### src/rtl/vswap_pkg.sv
// Shared constants and the queue entry layout for the vector-swap issue path.
package vswap_pkg;

  localparam int ELEMENT_SIZE = 8;
  localparam int VECTOR_SIZE  = 8;
  localparam int DIR_W        = 3;

  typedef struct packed {
    logic [ELEMENT_SIZE*VECTOR_SIZE-1:0] vec;
    logic [DIR_W-1:0]                    dir1;
    logic [DIR_W-1:0]                    dir2;
  } vswap_entry_t;

endpackage

### src/rtl/vswap_fifo.sv
// Entry storage for the issue queue: power-of-two ring buffer with
// wrapping read/write pointers and an occupancy count.
module vswap_fifo
  import vswap_pkg::*;
#(
  parameter int WIDTH = 70,
  parameter int DEPTH = 4
) (
  input  logic                     clk,
  input  logic                     rst_n,
  input  logic                     push_i,
  input  logic                     pop_i,
  input  logic [WIDTH-1:0]         wdata_i,
  output logic [WIDTH-1:0]         rdata_o,
  output logic                     full_o,
  output logic                     empty_o,
  output logic [$clog2(DEPTH):0]   count_o
);

  localparam int PW = $clog2(DEPTH);

  logic [WIDTH-1:0] mem_q [DEPTH];
  logic [PW-1:0]    wptr_q, wptr_d;
  logic [PW-1:0]    rptr_q, rptr_d;
  logic [PW:0]      count_q, count_d;

  // Next-state for pointers and count; pointers wrap because DEPTH is a power of two.
  always_comb begin
    wptr_d  = wptr_q;
    rptr_d  = rptr_q;
    count_d = count_q;
    if (push_i) begin
      wptr_d = wptr_q + PW'(1);
    end else begin
      wptr_d = wptr_q;
    end
    if (pop_i) begin
      rptr_d = rptr_q + PW'(1);
    end else begin
      rptr_d = rptr_q;
    end
    case ({push_i, pop_i})
      2'b10:   count_d = count_q + (PW+1)'(1);
      2'b01:   count_d = count_q - (PW+1)'(1);
      default: count_d = count_q;
    endcase
  end

  // Pointer and count registers.
  always_ff @(posedge clk or negedge rst_n) begin
    if (!rst_n) begin
      wptr_q  <= '0;
      rptr_q  <= '0;
      count_q <= '0;
    end else begin
      wptr_q  <= wptr_d;
      rptr_q  <= rptr_d;
      count_q <= count_d;
    end
  end

  // Storage array; contents are don't-care until written.
  always_ff @(posedge clk) begin
    if (push_i) begin
      mem_q[wptr_q] <= wdata_i;
    end
  end

  assign rdata_o = mem_q[rptr_q];
  assign full_o  = (count_q == (PW+1)'(DEPTH));
  assign empty_o = (count_q == '0);
  assign count_o = count_q;

endmodule

### src/rtl/vswap_issue_queue.sv
// Issue queue in front of the vector swapper: buffers operations and loads
// the swapper's operand registers. Optional issue counter: VSWAP_ISSUE_STATS_EN.
module vswap_issue_queue #(
  parameter int ELEMENT_SIZE = vswap_pkg::ELEMENT_SIZE,
  parameter int VECTOR_SIZE  = vswap_pkg::VECTOR_SIZE,
  parameter int DEPTH        = 4
) (
  input  logic                                clk,
  input  logic                                rst_n,
  input  logic                                in_valid,
  output logic                                in_ready,
  input  logic [ELEMENT_SIZE*VECTOR_SIZE-1:0] in_vec,
  input  logic [vswap_pkg::DIR_W-1:0]         in_dir1,
  input  logic [vswap_pkg::DIR_W-1:0]         in_dir2,
  input  logic                                out_stall,
  output logic [ELEMENT_SIZE*VECTOR_SIZE-1:0] out_vec,
  output logic [vswap_pkg::DIR_W-1:0]         out_dir1,
  output logic [vswap_pkg::DIR_W-1:0]         out_dir2,
  output logic                                out_issue,
  output logic                                res_valid,
`ifdef VSWAP_ISSUE_STATS_EN
  output logic [15:0]                         issue_cnt,
`endif
  output logic [$clog2(DEPTH):0]              occupancy
);

  import vswap_pkg::*;

  localparam int VW = ELEMENT_SIZE*VECTOR_SIZE;
  localparam int EW = VW + 2*DIR_W;

  logic          push_s, pop_s, full_s, empty_s;
  logic [EW-1:0] head_s;

  logic [VW-1:0]    out_vec_q, out_vec_d;
  logic [DIR_W-1:0] out_dir1_q, out_dir1_d;
  logic [DIR_W-1:0] out_dir2_q, out_dir2_d;
  logic             out_issue_q, res_valid_q;

  vswap_fifo #(.WIDTH(EW), .DEPTH(DEPTH)) u_fifo (
    .clk     (clk),
    .rst_n   (rst_n),
    .push_i  (push_s),
    .pop_i   (pop_s),
    .wdata_i ({in_vec, in_dir1, in_dir2}),
    .rdata_o (head_s),
    .full_o  (full_s),
    .empty_o (empty_s),
    .count_o (occupancy)
  );

  assign in_ready = ~full_s;
  assign push_s   = in_valid & ~full_s;
  assign pop_s    = ~empty_s & ~out_stall;

  // Operands hold between issues: the swapper re-samples them every falling edge.
  always_comb begin
    out_vec_d  = out_vec_q;
    out_dir1_d = out_dir1_q;
    out_dir2_d = out_dir2_q;
    if (pop_s) begin
      {out_vec_d, out_dir1_d, out_dir2_d} = head_s;
    end else begin
      out_vec_d  = out_vec_q;
      out_dir1_d = out_dir1_q;
      out_dir2_d = out_dir2_q;
    end
  end

  // Issue registers and the one-cycle-delayed result strobe.
  always_ff @(posedge clk or negedge rst_n) begin
    if (!rst_n) begin
      out_vec_q   <= '0;
      out_dir1_q  <= '0;
      out_dir2_q  <= '0;
      out_issue_q <= 1'b0;
      res_valid_q <= 1'b0;
    end else begin
      out_vec_q   <= out_vec_d;
      out_dir1_q  <= out_dir1_d;
      out_dir2_q  <= out_dir2_d;
      out_issue_q <= pop_s;
      res_valid_q <= out_issue_q;
    end
  end

  assign out_vec   = out_vec_q;
  assign out_dir1  = out_dir1_q;
  assign out_dir2  = out_dir2_q;
  assign out_issue = out_issue_q;
  assign res_valid = res_valid_q;

`ifdef VSWAP_ISSUE_STATS_EN
  logic [15:0] issue_cnt_q, issue_cnt_d;

  // Saturating count of issue pulses.
  always_comb begin
    issue_cnt_d = issue_cnt_q;
    if (out_issue_q && (issue_cnt_q != 16'hFFFF)) begin
      issue_cnt_d = issue_cnt_q + 16'd1;
    end else begin
      issue_cnt_d = issue_cnt_q;
    end
  end

  // Statistics register.
  always_ff @(posedge clk or negedge rst_n) begin
    if (!rst_n) begin
      issue_cnt_q <= 16'h0000;
    end else begin
      issue_cnt_q <= issue_cnt_d;
    end
  end

  assign issue_cnt = issue_cnt_q;
`endif

endmodule

### config.mk
export PLATFORM = ihp-sg13g2
export DESIGN_NAME = vswap_issue_queue
export DESIGN_NICKNAME = d
export VERILOG_FILES = /design/src/rtl/vswap_pkg.sv /design/src/rtl/vswap_fifo.sv /design/src/rtl/vswap_issue_queue.sv
export SDC_FILE = /design/constraint.sdc
export NUM_CORES = 1
export LEC_CHECK = 0
export BUFFER_PORTS_ARGS = -buffer_cell sg13g2_buf_2
export CAP_MARGIN = 5
export CORE_MARGIN = 20
export CORE_UTILIZATION = 55
export CTS_CLUSTER_DIAMETER = 100
export DETAILED_ROUTE_END_ITERATION = 8
export PLACE_DENSITY_LB_ADDON = 0.15
export SETUP_SLACK_MARGIN = 0.5
export SLEW_MARGIN = 20
export SYNTH_ARGS = -nofsm -noshare
export SYNTH_HDL_FRONTEND = slang
export SYNTH_HIERARCHICAL = 1
export SYNTH_SLANG_ARGS = --single-unit
### constraint.sdc
create_clock -name clk -period 1.4 [get_ports clk]
set_clock_uncertainty 0.05 [all_clocks]
set_input_delay 0.07 -clock clk [delete_from_list [all_inputs] [get_ports clk]]
set_output_delay 0.07 -clock clk [all_outputs]
set_load 0.02 [all_outputs]
==> results of run 1 <==
[worst max path at each step]
stage                               end  slack, ps
finish              u_fifo/mem_q[2][30]        110
global route           u_fifo/wptr_q[1]         40
CTS                 u_fifo/mem_q[0][40]        180
detailed placement  u_fifo/mem_q[0][26]         40
global placement    u_fifo/mem_q[0][21]         90
floorplan            u_fifo/mem_q[0][0]        240
[final cells by class]
cell class / count / area share, %
multi-input cells: 444 / 25.2
clock buffers: 57 / 6.46
clock inverters: 1 / 0.0147
tie cells: 280 / 5.49
flip-flops and latches: 359 / 47.5
inverters: 2 / 0.0490
repair buffers: 364 / 15.3
[power groups by stage]
stage	registers, mW	logic (mW)	clock network, mW
5_1_grt	23.4	13.9	8.73
3_5_place_dp	23.1	11.3	0
2_1_floorplan	23.0	9.19	0
3_3_place_gp	23.0	11.2	0
6_report	22.9	13.1	8.30
4_1_cts	23.0	12.6	8.38
[stage by stage]
stage	cell area (sq um)	utilization [%]	cells
floorplan	30900	-	1142
global placement	31400	61.8	1337
detailed placement	31400	61.8	1337
CTS	36300	71.5	1493
global route	37000	72.8	1507
finish	37000	72.8	1507
[sequential cells by signal, summed over array words and instances, names as in the netlist, 2 cells and up]
name,count
out_dir2,3
u_fifo/rptr_q,2
u_fifo/count_o,3
u_fifo/wptr_q,2
u_fifo/mem_q,280
out_vec,64
out_dir1,3
[metal layers]
layer	vias up	routed length, microns	GRT usage, %
Metal2	3798	26500	21.0
Metal4	0	218	0
Metal5	-	0	0
Metal1	4585	-	-
Metal3	34	19800	13.1
[what timing repair did]
item / CTS / global route
hold endpoints to repair: 283 / 4
gates cloned: 0 / 0
hold buffers: 70 / 1
setup buffers: 28 / 13
endpoints found under the setup margin: 357 / 361
pin swaps: 6 / 5
gates resized for setup: 125 / 49
[kinds of logic after synthesis]
group                     synth area share (%)
other                                   0.0253
AOI/OAI and AO/OA                       0.0378
DFF                                       61.2
buffers and inverters                     6.38
and+or+nand+nor                          0.512
muxes                                     31.5
xor gates and xnor gates                 0.354
[Yosys cell counts, drive strengths merged, types with 2 or more instances]
cell / count
dfrbpq: 359
xor2: 3
buf: 57
mux4: 70
xnor2: 4
nand2: 2
and2: 2
inv: 2
nor2: 4
nor2b: 3
nor3: 2
mux2: 351
[critical path, stage by stage (launching register included)]
cell and delay [ps]:
dfrbpq_2 190, nor2_2 40, and2_2 90, nor2b_2 130
buf_1 100, nand3b_1 110, buf_4 150, buf_2 150
mux2_1 160
==> run summary, run 1 <==
Outcome - finished, final reports clean
Peak Freq - 0.773 GHz
CTS max path bufs - 3
Hold Path Stages - 5
Fin Setup TNS - 0 ps
RSZ-0062 raised after global routing - true
Residual DRC - 0
DRT Pass-1 Iters - 4
Worst Slack Setup Final - 106 ps
Filler cells - 1884
Crit start category - flop
Pin count of the biggest net entering global routing - 9
CP startpoint - u_fifo/count_o[0]
Hold EP - out_issue
Pleak - 1250 nW
Core area - 0.0508 sq mm
Num CTS Buffers - 54
Antenna fix cells - 0
Synth Register Bits - 359
I/O Pins - 150
Power density cells - 1200 mW/mm^2
Register share of total power - 51.8%
Worst R2R Path Depth - 8
Vias after detailed routing - 8417
Vias per std cell - 5.59
Area taken by flip-flops and latches - 0.0176 sq mm
CTS root buffer - buf_8
Initial antenna violation count - 0
Most common cell after layout, fill and taps aside - dfrbpq_1
Pins Over Slew Limit - 0
Int Pwr - 35.2 mW
Crit-path max FO - 8
Die X - 269 microns
HP Start - out_stall
HP Class - input port to flop
Worst reg2reg path startpoint - u_fifo/count_o[0]
Initial drt markers - 265
Maximum VDD drop - 16200 uV
Required time worst endpoint - 1550 ps
Most frequent cells in the layout - 354 x dfrbpq_1, 351 x mux2_1, 280 x tiehi
Dominant synthesized flop cell - dfrbpq_1
Comb power frac - 29.5%
Clock power share - 18.7%
Flop-to-flop setup slack - 110 ps
Clock transition at the registers of the reported paths - 30 ps
WL/cell - 30.8 microns
Post-synthesis sequential area ratio - 61.2%
Tmin final - 1290 ps
Synth-to-Final Area Change - 28.9%
Worst EP arrival - 1440 ps
GRT Util Overall - 8.33%
Synth unique cells - 23
Vias in the first global route - 9736
Reg-to-Reg End - u_fifo/mem_q[2][30]
Final nets - 1579
Hold_ws - 116 ps
Sw Share - 20.6%
Net Sw Power - 9.13 mW
GPL Wtd Cong - 0.514
Worst-Skew Late Latency - 320 ps
Post-Syn Area per Cell - 33.3 sq um
Final hold vios - 0
FP Rows - 59
Area leader, netlist - dfrbpq_1
Syn Std Cell Area - 0.0287 sq mm
Proportion of layout cells with a drive suffix above 1 - 22.8%
# Max-Cap Violations - 0
Area contributors post-synth - dfrbpq_1 61%, mux2_1 22%, mux4_1 9.3%
Port Buf Inserts - 149
CP endpoint kind - flop
Routed wire length - 46400 microns
Gr ovfl total - 0
First-pass GRT wire length - 70700 microns
Warnings from Yosys - 4
Max-fanout violation count - 0
Sink Count - 359
Die extent in y - 269 microns
Actual slew at the worst max-slew pin - 200 ps
Post-DRT Antenna Nets - 0
Total power - 44.3 mW
HPWL after DPL - 33800 microns
Initial core utilization - 56.5%
Setup WS pre-CTS - 44.2 ps
Cells after synthesis - 863
Multi-input logic area - 0.00932 sq mm
Ratio of final minimum period to clock period - 92.4%
CTS H-Tree Depth - 3
DIE AREA - 0.0721 sq mm
Post-synth top area share - 61.2%
CTS tree - built
# setup viols final - 0
Relative slew margins - 92.0%
# Taps - 0
Worst setup path class - flop to flop
(Power assumes the default switching activity.)
==> run 2: changes to the inputs <==
- SLEW_MARGIN: 20 -> 5
- clock period: 1.4 -> 1.3 ns (I/O delays scaled with it)
==> run 2 against run 1 <==
Die area did not move. Total power up 8.4%. Count of clock-buffer cells in the layout unchanged. Via count down 0.17%. Clock power up 7.6%. Wire length decreased by 0.74%. Sequential share of layout area down 0.56 points. First-iteration DRC count shrank 35%.
==> run summary, run 2 (synthesized netlist as in run 1, its figures left out) <==
# setup viols final - 0 (unchanged)
Worst EP arrival - 1430 ps (about the same)
Net Sw Power - 9.85 mW (+7.8%)
Initial core utilization - 56.5% (unchanged)
Die extent in y - 269 microns (unchanged)
Required time worst endpoint - 1450 ps (-100 ps)
Worst-Skew Late Latency - 320 ps (about the same)
Buf+Inv Stages, Crit Path - 4 (+1)
Pleak - 1230 nW (-1.5%)
FP Rows - 59 (unchanged)
Port Buf Inserts - 149 (unchanged)
HPWL after DPL - 33800 microns (+0.10%)
CP endpoint kind - flop
Final hold vios - 0 (unchanged)
RSZ-0062 raised after global routing - true
Ratio of final minimum period to clock period - 98.5% (+6.0 points)
Setup WS pre-CTS - -243 ps (-288 ps)
Crit-path max FO - 8 (unchanged)
Sink Count - 359 (unchanged)
Worst Slack Setup Final - 19.9 ps (-85.8 ps)
DIE AREA - 0.0721 sq mm (unchanged)
CTS max path bufs - 3 (unchanged)
Proportion of layout cells with a drive suffix above 1 - 21.5% (-1.2 points)
Clock power share - 18.6% (about the same)
Most frequent cells in the layout - 356 x dfrbpq_1, 351 x mux2_1, 280 x tiehi
I/O Pins - 150 (unchanged)
Core area - 0.0508 sq mm (unchanged)
Worst setup path class - flop to flop
Routed wire length - 46100 microns (-0.74%)
Synth-to-Final Area Change - 30.4%
Flop-to-flop setup slack - 20 ps (-90 ps)
First-pass GRT wire length - 70900 microns (+0.21%)
CTS H-Tree Depth - 3 (unchanged)
Vias in the first global route - 9734 (-0.021%)
Initial drt markers - 173 (-35%)
Outcome - finished, final reports clean
Int Pwr - 38.2 mW (+8.5%)
# Max-Cap Violations - 0 (unchanged)
Vias after detailed routing - 8403 (-0.17%)
Die X - 269 microns (unchanged)
Max FFs per register - 280 (unchanged)
GRT Util Overall - 8.34% (+0.0092 points)
Residual DRC - 0 (unchanged)
Actual slew at the worst max-slew pin - 262 ps (+61.4 ps)
Power density cells - 1280 mW/mm^2 (+7.1%)
Num CTS Buffers - 54 (unchanged)
CTS tree - built
WL/cell - 30.4 microns (-1.3%)
Critical path's largest stage delay - 190 ps (about the same)
Initial antenna violation count - 0 (unchanged)
Placed cell area - 0.0319 sq mm (+1.3%)
Antenna fix cells - 0 (unchanged)
Post-DRT Antenna Nets - 0 (unchanged)
# Taps - 0 (unchanged)
CP max-delay cell - dfrbpq_2
Final Util - 73.7% (+0.86 points)
Final nets - 1587 (+0.51%)
Register share of total power - 51.4% (-0.4 points)
HP Class - input port to async pin
Vias per std cell - 5.55 (-0.69%)
Sw Share - 20.5% (-0.11 points)
Crit start category - flop
CTS root buffer - buf_8
Gr ovfl total - 0 (unchanged)
Cells after DPL - 1348 (+0.82%)
Comb power frac - 30.0% (+0.5 points)
DRT Pass-1 Iters - 4 (unchanged)
Final Non-Filler Cells - 1515 (+0.53%)
Critical path, cell by cell - nor2_2 > and2_1 > nor2b_2 > buf_2 > nand2_2 > nor2_2 > buf_8 > buf_8 > buf_16 > mux2_1
Post-route cell area - 0.0375 sq mm (+1.2%)
Maximum VDD drop - 17100 uV (+5.9%)
GPL Wtd Cong - 0.514 (about the same)
Pin count of the biggest net entering global routing - 9 (unchanged)
Clock transition at the registers of the reported paths - 30 ps (about the same)
Crit-path leading delay family - buffers and inverters
Peak Freq - 0.781 GHz (+1.1%)
Tmin final - 1280 ps (-14.2 ps)
Pins Over Slew Limit - 0 (unchanged)
Relative slew margins - 89.6% (-2.4 points)
Most flops, register - u_fifo/mem_q
Max-fanout violation count - 0 (unchanged)
Most common cell after layout, fill and taps aside - dfrbpq_1
-- run 2: final timing paths --
kind                                   startpoint                   to  cells after the start
worst min-delay path                        rst_n          out_vec[41]                      2
worst max-delay path            u_fifo/count_o[0]  u_fifo/mem_q[1][31]                     10
worst max register to register  u_fifo/count_o[0]  u_fifo/mem_q[1][31]                     10
max in group asynchronous                   rst_n          out_dir1[1]                      2
min in group clk                        out_stall     u_fifo/rptr_q[0]                      4
worst min register to register          out_issue            res_valid                      0
-- run 2: cell type report --
type / instances / area [sq um]
Sequential cell: 359 / 17600
Clock buffer: 57 / 2390
Timing Repair Buffer: 372 / 6110
Clock inverter: 1 / 5.44
Inverter: 2 / 16.3
Multi-Input combinational cell: 444 / 9310
Tie cell: 280 / 2030
Fill cell: 1851 / 13400
-- run 2: through the flow --
step           setup TNS, ps  total power, mW  hold slack [ps]
3_3_place_gp            -121             37.2              145
3_5_place_dp           -1930             37.5              151
6_report                   0             48.0             12.4
2_1_floorplan              0             34.7              112
4_1_cts                    0             48.1             -121
5_1_grt                -6820             49.9           0.0243
-- run 2: worst reg2reg max path, stage delays in order, from the launching register on --
cell	delay [ps]
dfrbpq_2	190
nor2_2	40
and2_1	80
nor2b_2	90
buf_2	110
nand2_2	50
nor2_2	110
buf_8	130
buf_8	80
buf_16	70
mux2_1	160
-- run 2: power groups by stage --
stage | Sequential [mW] | Clock (mW) | Combinational, mW
3_3_place_gp | 24.7 | 0 | 12.5
6_report | 24.7 | 8.93 | 14.4
5_1_grt | 25.1 | 9.40 | 15.4
3_5_place_dp | 24.8 | 0 | 12.6
4_1_cts | 24.7 | 9.03 | 14.3
2_1_floorplan | 24.8 | 0 | 9.90
-- run 2: metal layers --
metal | up-vias | GRT usage [%] | routed length, microns
Metal3 | 22 | 13.5 | 20300
Metal1 | 4600 | - | -
Metal4 | 0 | 0 | 78
Metal2 | 3781 | 20.6 | 25700
Metal5 | - | 0 | 0
-- run 2: repair_timing --
item,4_1_cts,5_1_grt
setup buffers,23,15
setup endpoints to repair,361,370
hold buffers,70,1
endpoints found under the hold margin,285,4
pin swaps,5,2
gates resized for setup,122,13
==> run 3: changes to the inputs <==
- ABC_AREA: default -> 1
- CTS_CLUSTER_DIAMETER: 100 -> 30
- SKIP_LAST_GASP: default -> 1
==> run 3 against run 2 <==
The flow now finishes with violations (max-fanout violations, negative setup slack). Critical path depth unchanged. Sequential share of layout area down 9.4 points. Critical endpoint is now u_fifo/mem_q[0][28]. Largest cell class unchanged. Die area up 6.1%. Sequential power down 2%. Total power up 32%. Synthesized area up 7.2%. Worst setup slack worse by 44 ps. Core utilization up 12 points.
==> run summary, run 3 <==
Initial core utilization - 56.5% (about the same)
Worst setup path class - flop to flop
CP max-delay cell - dfrbpq_2
Num CTS Buffers - 120 (+120%)
Routed wire length - 80600 microns (+75%)
Vias per std cell - 6.04 (+8.9%)
Initial drt markers - 1270 (+630%)
Reg-to-Reg End - u_fifo/mem_q[0][28]
CTS H-Tree Depth - 4 (+1)
DRT Pass-1 Iters - 5 (+1)
Most common cell after layout, fill and taps aside - nand2_1
Crit start category - flop
Post-DRT Antenna Nets - 0 (unchanged)
Tmin final - 1320 ps (+44.0 ps)
Post-synthesis sequential area ratio - 57.1% (-4.1 points)
# setup viols final - 6 (+6)
Area leader, netlist - dfrbpq_1
Residual DRC - 0 (unchanged)
Ratio of final minimum period to clock period - 102% (+3.4 points)
Buf+Inv Stages, Crit Path - 4 (unchanged)
CP startpoint - u_fifo/count_o[0]
Synth unique cells - 22 (-4.3%)
Flop-to-flop setup slack - -20 ps (-40 ps)
Critical path depth - 10 (unchanged)
Commonest cells in the netlist - 430 x nand2_1, 359 x dfrbpq_1, 280 x o21ai_1
Die X - 277 microns (+3.0%)
Crit-path max FO - 8 (unchanged)
DIE AREA - 0.0765 sq mm (+6.1%)
Crit-path leading delay family - buffers and inverters
Peak Freq - 0.755 GHz (-3.3%)
Max-fanout violation count - 1 (+1)
Most frequent cell after synthesis - nand2_1
Post-Syn Area per Cell - 17.1 sq um (-49%)
Final Util - 86.1% (+12 points)
Cell mode on critical path - nor2_2
Required time worst endpoint - 1520 ps (+70 ps)
Antenna fix cells - 0 (unchanged)
Total power - 63.5 mW (+32%)
Relative slew margins - 88.7% (-0.84 points)
Cells after synthesis - 1796 (+110%)
Die extent in y - 277 microns (+3.0%)
Clock transition at the registers of the reported paths - 20 ps (about the same)
Power density cells - 1350 mW/mm^2 (+5.7%)
Clock power share - 33.5% (+15 points)
Filler cells - 1432 (-23%)
Warnings from Yosys - 4 (unchanged)
# Max-Cap Violations - 0 (unchanged)
Register share of total power - 38.1% (-13 points)
Worst reg2reg path startpoint - u_fifo/count_o[0]
Outcome - complete, but fails checks
Syn Std Cell Area - 0.0308 sq mm (+7.2%)
Vias in the first global route - 14900 (+53%)
Worst EP arrival - 1550 ps (+120 ps)
HP Class - input port to async pin
CP endpoint kind - flop
Pin count of the biggest net entering global routing - 17 (+8)
HPWL after DPL - 43100 microns (+27%)
Proportion of layout cells with a drive suffix above 1 - 29.4% (+7.8 points)
Net Sw Power - 17.0 mW (+73%)
Core area - 0.0545 sq mm (+7.1%)
Critical path's largest stage delay - 190 ps (about the same)
FP Rows - 61 (+3.4%)
GPL Wtd Cong - 0.500 (-2.6%)
Final hold vios - 0 (unchanged)
Actual slew at the worst max-slew pin - 283 ps (+21.1 ps)
Worst-Skew Late Latency - 420 ps (+100 ps)
Synth-to-Final Area Change - 52.3%
Post-synth top area share - 57.1% (-4.1 points)
RSZ-0062 raised after global routing - true
WL/cell - 30.1 microns (-1.1%)
GRT Util Overall - 11.2% (+2.9 points)
Critical path, cell by cell - nor2_2 > inv_2 > nor2_2 > nor2b_2 > nand3_1 > buf_4 > buf_8 > buf_1 > nand2_1 > o21ai_1
Most frequent cells in the layout - 382 x nand2_1, 355 x dfrbpq_1, 280 x o21ai_1, 280 x tiehi, 206 x buf_16
Synth Register Bits - 359 (unchanged)
Failing checks - max-fanout violations, negative setup slack
I/O Pins - 150 (unchanged)
Max FFs per register - 280 (unchanged)
CTS root buffer - buf_8
Area contributors post-synth - dfrbpq_1 57%, nand2_1 10%, o21ai_1 8.3%
Initial antenna violation count - 0 (unchanged)
Hold_ws - 20.0 ps (+7.61 ps)
Vias after detailed routing - 16200 (+92%)
Pleak - 1080 nW (-12%)
Sw Share - 26.8% (+6.3 points)
Port Buf Inserts - 149 (unchanged)
Comb power frac - 28.5% (-1.5 points)
CTS tree - built
Pins Over Slew Limit - 0 (unchanged)
# Taps - 0 (unchanged)
Int Pwr - 46.5 mW (+22%)
Final nets - 2670 (+68%)
Worst R2R Path Depth - 10 (unchanged)
Maximum VDD drop - 15900 uV (-7.2%)
Sink Count - 359 (unchanged)
Dominant synthesized flop cell - dfrbpq_1
Most flops, register - u_fifo/mem_q
Worst Slack Setup Final - -24.1 ps (-44.0 ps)
Gr ovfl total - 0 (unchanged)
CTS max path bufs - 3 (unchanged)
First-pass GRT wire length - 103000 microns (+45%)
run 3: cell types whose count changed after synthesis, moves of 19 or more:
cell | before | now
nand2_1 | 1 | 430
mux2_1 | 351 | 0
o21ai_1 | 0 | 280
inv_1 | 1 | 148
a21oi_1 | 0 | 141
mux4_1 | 70 | 0
a22oi_1 | 1 | 70
nor2b_2 | 0 | 69
nor3_1 | 1 | 70
nor2_2 | 2 | 70
buf_2 | 8 | 43
buf_1 | 0 | 31
buf_8 | 19 | 45
buf_16 | 28 | 9
run 3: final cells by class:
class | count | area, sq um | area share [%]
clock buffer | 150 | 6350 | 13.5
clock inverter | 54 | 367 | 0.782
inverter | 150 | 844 | 1.80
multi-input combinational | 1151 | 10600 | 22.7
sequential | 359 | 17600 | 37.5
tie | 280 | 2030 | 4.33
timing repair buffer | 534 | 9060 | 19.3
run 3: how the worst max path moves through the flow:
stage	endpoint	slack (ps)
6_report	u_fifo/mem_q[0][28]	-20
5_1_grt	u_fifo/mem_q[2][25]	-90
4_1_cts	out_vec[48]	110
2_1_floorplan	u_fifo/mem_q[3][50]	180
3_3_place_gp	u_fifo/mem_q[0][24]	30
3_5_place_dp	out_vec[48]	-90
run 3: power groups by stage:
stage               combinational [mW]  clock (mW)  sequential, mW
finish                            18.1        21.2            24.2
global route                      19.3        21.8            24.5
floorplan                         9.07           0            24.0
CTS                               14.9        21.1            23.9
detailed placement                12.5           0            23.9
global placement                  12.1           0            23.8
run 3: through the flow:
step | TNS [ps] | setup slack [ps] | cell area, sq um | std cells
finish | -55.0 | -24.1 | 46900 | 2678
global route | -1790 | -86.9 | 46900 | 2678
global placement | 0 | 34.8 | 34500 | 2337
detailed placement | -430 | -88.4 | 34500 | 2338
CTS | 0 | 111 | 44600 | 2652
floorplan | 0 | 175 | 33400 | 2075
run 3: repair_timing:
| item | in CTS | in global routing |
|---|---|---|
| endpoints found under the setup margin | 434 | 434 |
| hold buffers | 73 | 0 |
| gates resized for setup | 231 | 221 |
| endpoints found under the hold margin | 284 | 0 |
| pin swaps | 31 | 32 |
| setup buffers | 37 | 26 |
run 3: layer usage:
layer	global-route usage (%)	wire length [microns]
Metal2	30.0	43300
Metal3	16.2	29800
Metal4	0.281	7390
Metal5	0	73
run 3: cells by family after synthesis:
logic type / count (synthesis) / share of synthesized area [%]
AO/OA/AOI/OAI: 491 / 14.9
flip-flops: 359 / 57.1
XOR/XNOR: 5 / 0.236
AND/OR/NAND/NOR: 655 / 18.0
other: 1 / 0.0236
buffers and inverters: 285 / 9.77
